==> src/rtl/arb_pkg.sv <==
// Shared types, sizes and the round-robin search helper for bus_arbiter_8.
package arb_pkg;

  localparam int N_REQ  = 8;
  localparam int DATA_W = 16;
  localparam int SEL_W  = 3;

  typedef enum logic {
    ST_IDLE = 1'b0,
    ST_BUSY = 1'b1
  } state_e;

  typedef struct packed {
    logic             found;
    logic [SEL_W-1:0] idx;
  } pick_t;

  // First set bit of mask at or after start, wrapping through index 0.
  function automatic pick_t rr_pick(input logic [N_REQ-1:0] mask,
                                    input logic [SEL_W-1:0] start);
    pick_t            p;
    logic [SEL_W-1:0] cand;
    p.found = 1'b0;
    p.idx   = start;
    for (int i = 0; i < N_REQ; i++) begin
      cand = start + SEL_W'(i);
      if (!p.found && mask[cand]) begin
        p.found = 1'b1;
        p.idx   = cand;
      end
    end
    return p;
  endfunction

endpackage

==> src/rtl/mux_8_16.sv <==
// 8:1 mux of 16-bit words; select index is 4*s0 + 2*s1 + s2.
module mux_8_16
  import arb_pkg::*;
(
  input  logic              s0,
  input  logic              s1,
  input  logic              s2,
  input  logic [DATA_W-1:0] d0,
  input  logic [DATA_W-1:0] d1,
  input  logic [DATA_W-1:0] d2,
  input  logic [DATA_W-1:0] d3,
  input  logic [DATA_W-1:0] d4,
  input  logic [DATA_W-1:0] d5,
  input  logic [DATA_W-1:0] d6,
  input  logic [DATA_W-1:0] d7,
  output logic [DATA_W-1:0] y
);

  always_comb begin
    y = d0;
    case ({s0, s1, s2})
      3'd0:    y = d0;
      3'd1:    y = d1;
      3'd2:    y = d2;
      3'd3:    y = d3;
      3'd4:    y = d4;
      3'd5:    y = d5;
      3'd6:    y = d6;
      3'd7:    y = d7;
      default: y = d0;
    endcase
  end

endmodule

==> src/rtl/bus_arbiter_8.sv <==
// Round-robin arbiter sharing one 16-bit bus among eight requesters.
// Define ARB_LOCK_EN to add the per-requester burst lock input.
module bus_arbiter_8
  import arb_pkg::*;
#(
  parameter int CNT_W = 16
) (
  input  logic                    clk,
  input  logic                    rst_n,
  input  logic [N_REQ-1:0]        req,
  input  logic [N_REQ*DATA_W-1:0] din,
  output logic [N_REQ-1:0]        gnt,
  output logic [SEL_W-1:0]        sel,
  output logic                    out_valid,
  output logic [DATA_W-1:0]       out_data,
  input  logic                    out_ready,
`ifdef ARB_LOCK_EN
  input  logic [N_REQ-1:0]        lock,
`endif
  output logic [CNT_W-1:0]        xfer_cnt
);

  state_e             state_q;
  logic [N_REQ-1:0]   gnt_q;
  logic [SEL_W-1:0]   sel_q;
  logic [SEL_W-1:0]   last_q;
  logic               out_valid_q;
  logic [CNT_W-1:0]   xfer_cnt_q;
  logic [CNT_W-1:0]   xfer_cnt_d;
  logic [N_REQ-1:0]   pick_mask_s;
  logic [SEL_W-1:0]   pick_start_s;
  pick_t              pick_s;
  logic               keep_s;

  // While busy the current grant is masked: its req has not yet seen the grant drop.
  always_comb begin
    if (state_q == ST_BUSY) begin
      pick_mask_s  = req & ~gnt_q;
      pick_start_s = sel_q + 3'd1;
    end else begin
      pick_mask_s  = req;
      pick_start_s = last_q + 3'd1;
    end
    pick_s = rr_pick(pick_mask_s, pick_start_s);
  end

  assign xfer_cnt_d = xfer_cnt_q + {{(CNT_W-1){1'b0}}, 1'b1};

`ifdef ARB_LOCK_EN
  assign keep_s = lock[sel_q] & req[sel_q];
`else
  assign keep_s = 1'b0;
`endif

  always_ff @(posedge clk or negedge rst_n) begin
    if (!rst_n) begin
      state_q     <= ST_IDLE;
      gnt_q       <= '0;
      sel_q       <= 3'd0;
      last_q      <= 3'd7;
      out_valid_q <= 1'b0;
      xfer_cnt_q  <= '0;
    end else begin
      case (state_q)
        ST_IDLE: begin
          if (|req) begin
            state_q     <= ST_BUSY;
            gnt_q       <= {{(N_REQ-1){1'b0}}, 1'b1} << pick_s.idx;
            sel_q       <= pick_s.idx;
            out_valid_q <= 1'b1;
          end
        end
        ST_BUSY: begin
          if (out_ready) begin
            xfer_cnt_q <= xfer_cnt_d;
            last_q     <= sel_q;
            if (keep_s) begin
              state_q <= ST_BUSY;
            end else if (pick_s.found) begin
              gnt_q <= {{(N_REQ-1){1'b0}}, 1'b1} << pick_s.idx;
              sel_q <= pick_s.idx;
            end else begin
              state_q     <= ST_IDLE;
              gnt_q       <= '0;
              out_valid_q <= 1'b0;
            end
          end else if (!req[sel_q]) begin
            // Withdrawal: nothing counted, last unchanged
            state_q     <= ST_IDLE;
            gnt_q       <= '0;
            out_valid_q <= 1'b0;
          end
        end
        default: begin
          state_q     <= ST_IDLE;
          gnt_q       <= '0;
          out_valid_q <= 1'b0;
        end
      endcase
    end
  end

  assign gnt       = gnt_q;
  assign sel       = sel_q;
  assign out_valid = out_valid_q;
  assign xfer_cnt  = xfer_cnt_q;

  mux_8_16 u_mux (
    .s0 (sel_q[2]),
    .s1 (sel_q[1]),
    .s2 (sel_q[0]),
    .d0 (din[0*DATA_W +: DATA_W]),
    .d1 (din[1*DATA_W +: DATA_W]),
    .d2 (din[2*DATA_W +: DATA_W]),
    .d3 (din[3*DATA_W +: DATA_W]),
    .d4 (din[4*DATA_W +: DATA_W]),
    .d5 (din[5*DATA_W +: DATA_W]),
    .d6 (din[6*DATA_W +: DATA_W]),
    .d7 (din[7*DATA_W +: DATA_W]),
    .y  (out_data)
  );

endmodule

==> config.mk <==
export PLATFORM = ihp-sg13g2
export DESIGN_NAME = bus_arbiter_8
export DESIGN_NICKNAME = d
export VERILOG_FILES = /design/src/rtl/arb_pkg.sv /design/src/rtl/mux_8_16.sv /design/src/rtl/bus_arbiter_8.sv
export SDC_FILE = /design/constraint.sdc
export NUM_CORES = 1
export LEC_CHECK = 0
export BUFFER_PORTS_ARGS = -buffer_cell sg13g2_buf_2
export CORE_MARGIN = 25
export CORE_UTILIZATION = 25
export CTS_CLUSTER_SIZE = 4
export DETAILED_ROUTE_END_ITERATION = 7
export PLACE_DENSITY = 0.56
export SETUP_SLACK_MARGIN = 0.5
export SLEW_MARGIN = 20
export SYNTH_ARGS = -nofsm -noshare
export SYNTH_HDL_FRONTEND = slang
export SYNTH_SLANG_ARGS = --single-unit
export TNS_END_PERCENT = 50
==> constraint.sdc <==
create_clock -name clk -period 4.5 [get_ports clk]
set_clock_uncertainty 0.05 [all_clocks]
set_input_delay 0.675 -clock clk [delete_from_list [all_inputs] [get_ports clk]]
set_output_delay 0.675 -clock clk [all_outputs]
set_load 0.1 [all_outputs]
==> results of run 1 <==
-- final timing paths --
path	end	slack [ns]	cells past startpoint
setup / recovery	gnt[5]$_DFFE_PN0P_	1.81	13
hold / removal	xfer_cnt[15]$_DFFE_PN0P_	0.23	1
setup reg to reg	gnt[5]$_DFFE_PN0P_	1.81	13
hold reg to reg	xfer_cnt[15]$_DFFE_PN0P_	0.23	1
max in group asynchronous	last_q[0]$_DFFE_PN1P_	2.94	4
min in group asynchronous	xfer_cnt[13]$_DFFE_PN0P_	0.71	1
-- final cells by class --
class                      instances  area (µm²)  share of cell area
inverter                          12        65.3             0.00759
sequential                        32        1570               0.182
clock buffer                       9         212              0.0247
timing repair buffer             226        1970               0.229
multi-input combinational        396        4790               0.557
-- sequential cells by signal, summed over array words and instances, names as in the netlist --
register and count:
gnt 8, xfer_cnt 16, sel 3, last_q 3, out_valid 1, state_q 1
-- Yosys cell counts (all sizes together), types with 5 or more instances --
| cell | instances | area share |
|---|---|---|
| buf | 51 | 0.083 |
| a22oi | 38 | 0.059 |
| nand2 | 55 | 0.061 |
| o21ai | 41 | 0.053 |
| xor2 | 5 | 0.010 |
| nand4 | 34 | 0.053 |
| nand2b | 16 | 0.022 |
| or2 | 8 | 0.011 |
| dfrbpq | 32 | 0.22 |
| mux2 | 35 | 0.091 |
| mux4 | 16 | 0.087 |
| xnor2 | 16 | 0.033 |
| nor2 | 23 | 0.025 |
| nand3 | 18 | 0.023 |
| inv | 12 | 0.0093 |
| a221oi | 35 | 0.073 |
| a21oi | 26 | 0.035 |
| and2 | 12 | 0.016 |
-- critical path: stages, from the launching register on --
cell	delay [ns]
dfrbpq_1	0.24
buf_1	0.19
nand2b_2	0.13
nand2_1	0.16
buf_1	0.21
buf_1	0.21
mux4_1	0.27
a221oi_1	0.26
nand2_1	0.11
nor2_2	0.14
a21oi_1	0.12
xnor2_1	0.23
nand2_1	0.12
o21ai_1	0.11
-- power by group --
part	total [mW]	switching, mW	internal (mW)
combinational	2.41	1.61	0.803
clock	0.222	0.0745	0.146
sequential	0.559	0.0529	0.506
total	3.19	1.74	1.46
-- kinds of logic (layout without fill, tap and decap cells) --
kind of cell | Yosys count | count (layout) | share of synthesized area
simple gates | 180 | 180 | 0.235
buf+inv | 63 | 247 | 0.0925
mux | 51 | 51 | 0.178
compound gates | 144 | 144 | 0.227
flops | 32 | 32 | 0.224
xor+xnor | 21 | 21 | 0.0435
-- layer usage --
metal / share of wire / GRT usage / vias up
Metal1: - / - / 2275
Metal4: 0.057 / 0.000918 / 2
Metal5: 0.000086 / 0 / -
Metal3: 0.49 / 0.110 / 236
Metal2: 0.46 / 0.146 / 2102
==> results by group, run 1 <==
Yosys
  – Synth Flop Type: dfrbpq_1
  – Syn avg cell area: 14.3 µm²
  – Post-synth net total: 630
  – Synthesized area: 7000 µm²
  – Flop and latch count out of synthesis: 32
  – Synth cell types: 36
  – Register area share after synthesis: 0.224
  – Warnings, synthesis: 1
  – Syn Inst Count: 491

Pwr
  – Total power: 3.19 mW
  – VDD IR max: 13600 µV
  – PwrDens: 371 nW/µm²
  – P_leak: 1190 nW

Clock network
  – Worst-path clk slew: 0.03 ns
  – Clock latency on the worst-skew pair: 0.16 ns
  – CTS tree: built
  – Post-CTS setup buffers: 0
  – Maximum clock path buffer count: 2
  – Root Buffer: buf_8
  – CTS Buf Count: 9
  – CTS H-tree lvls: 3
  – Post_cts resized: 0
  – # clock sinks: 32
  – Hold buffer count at CTS: 0

Routing
  – DRT antenna net count: 0
  – DRT iter0 DRCs: 345
  – Vias per inst: 6.84
  – Remaining DRCs: 0
  – Routed vias: 4615
  – Routed Metal3 length: 11.4 mm
  – DR pass1 iterations: 5
  – Drt wl/cell: 34.5 µm
  – Metal2 wire length: 10.6 mm
  – Routed length on Metal4: 1.33 mm
  – Final wirelength: 23.3 mm

Run status
  – Status: complete, no violations

Timing
  – Post-layout min period: 2.69 ns
  – Final Max Slew Viols: 0
  – Final setup vio count: 0
  – Slew margin rel.: 0.837
  – Final hold violations: 0
  – Final period util: 0.599
  – Fin Setup TNS: 0 ns
  – Slew @ Worst Pin: 0.410 ns
  – RSZ-0062 raised after global routing: no
  – Setup ws final: 1.81 ns
  – Fin Hold WS: 0.235 ns
  – FMAX: 371 MHz
  – Pins over their fanout limit: 0

Worst setup path
  – Crit start category: flip-flop
  – CP Capture Type: flip-flop
  – CP Max Fanout: 8
  – R2r startpoint: state_q$_DFF_PN0_
  – Setup CP Type: flip-flop to flip-flop
  – Crit path required time: 4.48 ns
  – Worst Setup SP: state_q$_DFF_PN0_
  – Arrival time worst endpoint: 2.67 ns

Die
  – Die X: 217 µm
  – Die ar.: 47300 µm²
  – Tap cells: 0
  – Die height: 217 µm
  – Cell Rows: 43
  – I/O pin count: 183
  – Total core area: 27100 µm²
  – Initial Utilization: 0.259

Place
  – Placed cell area: 8390 µm²
  – Post-DP HPWL: 20.1 mm
  – Pre-CTS setup slack: 1.85 ns
  – Placed Instances: 666
  – Port bufs: 182
  – Routability cong.: 0.643

Global routing
  – Largest net degree at the start of global routing: 9
  – GRT Resource Usage Total: 0.0634
  – Number of global-route vias before repair: 4740
  – First-pass GRT wire length: 34.3 mm
  – Initial antenna violation count: 0
  – Overflow after GRT: 0

Final layout
  – Most common cell after layout, fill and taps aside: buf_2
  – Final Instance Area: 8600 µm²
  – Share of post-route cells with drive strength above 1: 0.311
  – Fill count: 1853
  – Leading cell types in the layout, fill and taps excluded: 182 x buf_2, 47 x nand2_1, 44 x buf_1, 41 x o21ai_1, 38 x a22oi_1
  – Area delta synth->final: 22.8%
  – Final core utilization: 0.318
  – Finished Layout Cells: 675
  – N_diodes: 0
  – Nets: 816

Hold path
  – Min-delay src: xfer_cnt[15]$_DFFE_PN0P_
  – Hold Crit Class: flip-flop to flip-flop

Flow run
  – Number of max-cap violations: 0
Power figures use the tool's default switching activity.
==> inputs of run 2 (changes only) <==
Clock period 4.5 ns to 2.5 ns, I/O delays scaled along.
==> run 2 against run 1 <==
  * Register-to-register slack worse by 1.5 ns
  * Cell count up 13%
  * Critical endpoint is now sel[2]$_DFFE_PN0P_
  * Flip-flop and latch count unchanged
  * Sequential power is 82% higher
  * Hold slack gained 0.0013 ns
  * Sequential share of layout area fell by 1.7 points
  * Non-clock buffer count is 79 higher
  * Routed wire length rose by 7.9%
  * Fmax increased by 24%
  * First-iteration DRC count down 28%
  * Largest power group unchanged
  * Largest cell class unchanged
==> results by group, run 2 (synthesized netlist as in run 1, its figures left out) <==
Clock network
  – CTS Buf Count: 9 (unchanged)
  – Hold buffer count at CTS: 0 (unchanged)
  – # clock sinks: 32 (unchanged)
  – Worst-path clk slew: 0.03 ns (about the same)
  – Clock latency on the worst-skew pair: 0.17 ns (was 0.16 ns)
  – Maximum clock path buffer count: 2 (unchanged)
  – Root Buffer: buf_8 (unchanged)
  – CTS tree: built (unchanged)
  – CTS H-tree lvls: 3 (unchanged)

Place
  – Port bufs: 182 (unchanged)
  – Routability cong.: 0.627 (was 0.643)
  – Placed cell area: 8550 µm² (was 8390 µm²)
  – Placed Instances: 684 (was 666)
  – Post-DP HPWL: 20.7 mm (was 20.1 mm)

Worst setup path
  – Setup CP Type: flip-flop to flip-flop (unchanged)
  – Setup slack, reg-to-reg: 0.32 ns (was 1.81 ns)
  – Largest stage delay, worst path: 0.21 ns (was 0.27 ns)
  – FF-to-FF path depth: 18 (was 13)
  – CP cell instances: buf_8 -> buf_8 -> or2_2 -> buf_8 -> buf_2 -> nand4_1 -> nand3_1 -> nand4_1 -> nand4_1 -> buf_2 -> nor2_2 -> nand3_1 -> buf_1 -> buf_1 -> and3_1 -> buf_1 -> buf_2 -> nand2b_1 (was buf_1 -> nand2b_2 -> nand2_1 -> buf_1 -> buf_1 -> mux4_1 -> a221oi_1 -> nand2_1 -> nor2_2 -> a21oi_1 -> xnor2_1 -> nand2_1 -> o21ai_1)
  – Worst Path Buf+Inv: 9 (was 3)
  – Crit start category: flip-flop (unchanged)
  – Crit path required time: 2.50 ns (was 4.48 ns)
  – R2r startpoint: state_q$_DFF_PN0_ (unchanged)
  – Worst path top cell family by delay: simple AND/OR/NAND/NOR gates (unchanged)
  – Slowest-stage cell, CP: dfrbpq_2 (was mux4_1)
  – CP Capture Type: flip-flop (unchanged)
  – Arrival time worst endpoint: 2.18 ns (was 2.67 ns)
  – CP Max Fanout: 5 (was 8)
  – Critical R2R Capture: sel[2]$_DFFE_PN0P_ (was gnt[5]$_DFFE_PN0P_)

Timing
  – Slew margin rel.: 0.842 (was 0.837)
  – Final period util: 0.872 (was 0.599)
  – Post-layout min period: 2.18 ns (was 2.69 ns)
  – Final hold violations: 0 (unchanged)
  – Final setup vio count: 0 (unchanged)
  – Fin Setup TNS: 0 ns (unchanged)
  – RSZ-0062 raised after global routing: yes (was no)
  – Pins over their fanout limit: 0 (unchanged)
  – Slew @ Worst Pin: 0.396 ns (was 0.410 ns)
  – FMAX: 459 MHz (was 371 MHz)
  – Final Max Slew Viols: 0 (unchanged)

Routing
  – DRT antenna net count: 0 (unchanged)
  – DRT iter0 DRCs: 250 (was 345)
  – Drt wl/cell: 33.1 µm (was 34.5 µm)
  – DR pass1 iterations: 5 (unchanged)
  – Final wirelength: 25.1 mm (was 23.3 mm)
  – Remaining DRCs: 0 (unchanged)
  – Routed vias: 4989 (was 4615)
  – Vias per inst: 6.56 (was 6.84)

Die
  – Tap cells: 0 (unchanged)
  – Total core area: 27100 µm² (unchanged)
  – Die X: 217 µm (unchanged)
  – Die height: 217 µm (unchanged)
  – I/O pin count: 183 (unchanged)
  – Die ar.: 47300 µm² (unchanged)
  – Cell Rows: 43 (unchanged)
  – Initial Utilization: 0.259 (unchanged)

Hold path
  – Hold Path Depth: 1 (unchanged)
  – Hold Crit Class: flip-flop to flip-flop (unchanged)
  – Min-delay src: xfer_cnt[1]$_DFFE_PN0P_ (was xfer_cnt[15]$_DFFE_PN0P_)
  – Hold Path End: xfer_cnt[1]$_DFFE_PN0P_ (was xfer_cnt[15]$_DFFE_PN0P_)

Final layout
  – Final Instance Area: 9530 µm² (was 8600 µm²)
  – Finished Layout Cells: 760 (was 675)
  – Fill count: 1817 (was 1853)
  – Nets: 895 (was 816)
  – Share of post-route cells with drive strength above 1: 0.354 (was 0.311)
  – Most common cell after layout, fill and taps aside: buf_2 (unchanged)
  – Max reg flops: 16 (unchanged)
  – N_diodes: 0 (unchanged)
  – Area delta synth->final: 36.1% (was 22.8%)
  – Leading cell types in the layout, fill and taps excluded: 207 x buf_2, 88 x buf_1, 41 x o21ai_1, 39 x nand2_1, 38 x a22oi_1 (was 182 x buf_2, 47 x nand2_1, 44 x buf_1, 41 x o21ai_1, 38 x a22oi_1)

Run status
  – Status: complete, no violations (unchanged)

Global routing
  – Initial antenna violation count: 0 (unchanged)
  – Largest net degree at the start of global routing: 9 (unchanged)
  – GRT Resource Usage Total: 0.0665 (was 0.0634)
  – First-pass GRT wire length: 35.9 mm (was 34.3 mm)
  – Overflow after GRT: 0 (unchanged)
  – Number of global-route vias before repair: 5014 (was 4740)

Pwr
  – PwrDens: 678 nW/µm² (was 371 nW/µm²)
  – P_leak: 1150 nW (was 1190 nW)
  – VDD IR max: 10700 µV (was 13600 µV)

Flow run
  – Number of max-cap violations: 0 (unchanged)
[run 2: worst max-delay path by stage]
stage	startpoint	endpoint	slack (ns)	cells past startpoint
final	state_q$_DFF_PN0_	sel[2]$_DFFE_PN0P_	0.32	18
after global routing	state_q$_DFF_PN0_	sel[2]$_DFFE_PN0P_	0.23	17
after CTS	state_q$_DFF_PN0_	gnt[6]$_DFFE_PN0P_	0.41	13
after detailed placement	sel[0]$_DFFE_PN0P_	gnt[6]$_DFFE_PN0P_	0.20	12
after global placement	sel[0]$_DFFE_PN0P_	gnt[6]$_DFFE_PN0P_	0.20	12
after floorplan	sel[2]$_DFFE_PN0P_	out_data[6]	0.45	6
[run 2: layer usage]
layer	part of all wire	GRT usage	wire, µm
Metal5	0.0018	0	46
Metal4	0.054	0.00110	1350
Metal3	0.48	0.115	12000
Metal2	0.47	0.153	11700
[run 2: final cells by class]
cell class                      count  area (µm²)  share of cell area
Multi-Input combinational cell    396        4830               0.507
Timing Repair Buffer              305        2800               0.293
Sequential cell                    32        1580               0.165
Clock buffer                       15         256              0.0268
Inverter                           12        67.1             0.00704
[run 2: what timing repair did]
action                                  CTS  global route
resized for setup                        35            19
cloned                                    0             0
pin swaps                                32            27
endpoints found under the setup margin   28            29
setup buffers                            42            19
[run 2: per-stage QoR]
stage                     total power [mW]  hold WS, ns   util  worst slack (ns)
after floorplan                       4.51        0.221      -             0.450
after global placement                5.47        0.224  0.316             0.203
after detailed placement              5.42        0.231  0.316             0.204
after CTS                             6.22        0.239  0.344             0.412
after global routing                  6.80        0.248  0.352             0.229
final                                 6.46        0.236  0.352             0.319
[run 2: worst reg2reg max path, stage delays in order (launching register included)]
cell	delay, ns
dfrbpq_2	0.21
buf_8	0.09
buf_8	0.07
or2_2	0.17
buf_8	0.10
buf_2	0.08
nand4_1	0.05
nand3_1	0.16
nand4_1	0.15
nand4_1	0.12
buf_2	0.12
nor2_2	0.08
nand3_1	0.14
buf_1	0.09
buf_1	0.06
and3_1	0.09
buf_1	0.07
buf_2	0.07
nand2b_1	0.07
[run 2: power by group]
| part | internal [mW] | switching, mW |
|---|---|---|
| sequential | 0.919 | 0.105 |
| clock | 0.290 | 0.147 |
| combinational | 1.91 | 3.09 |
| total | 3.12 | 3.35 |
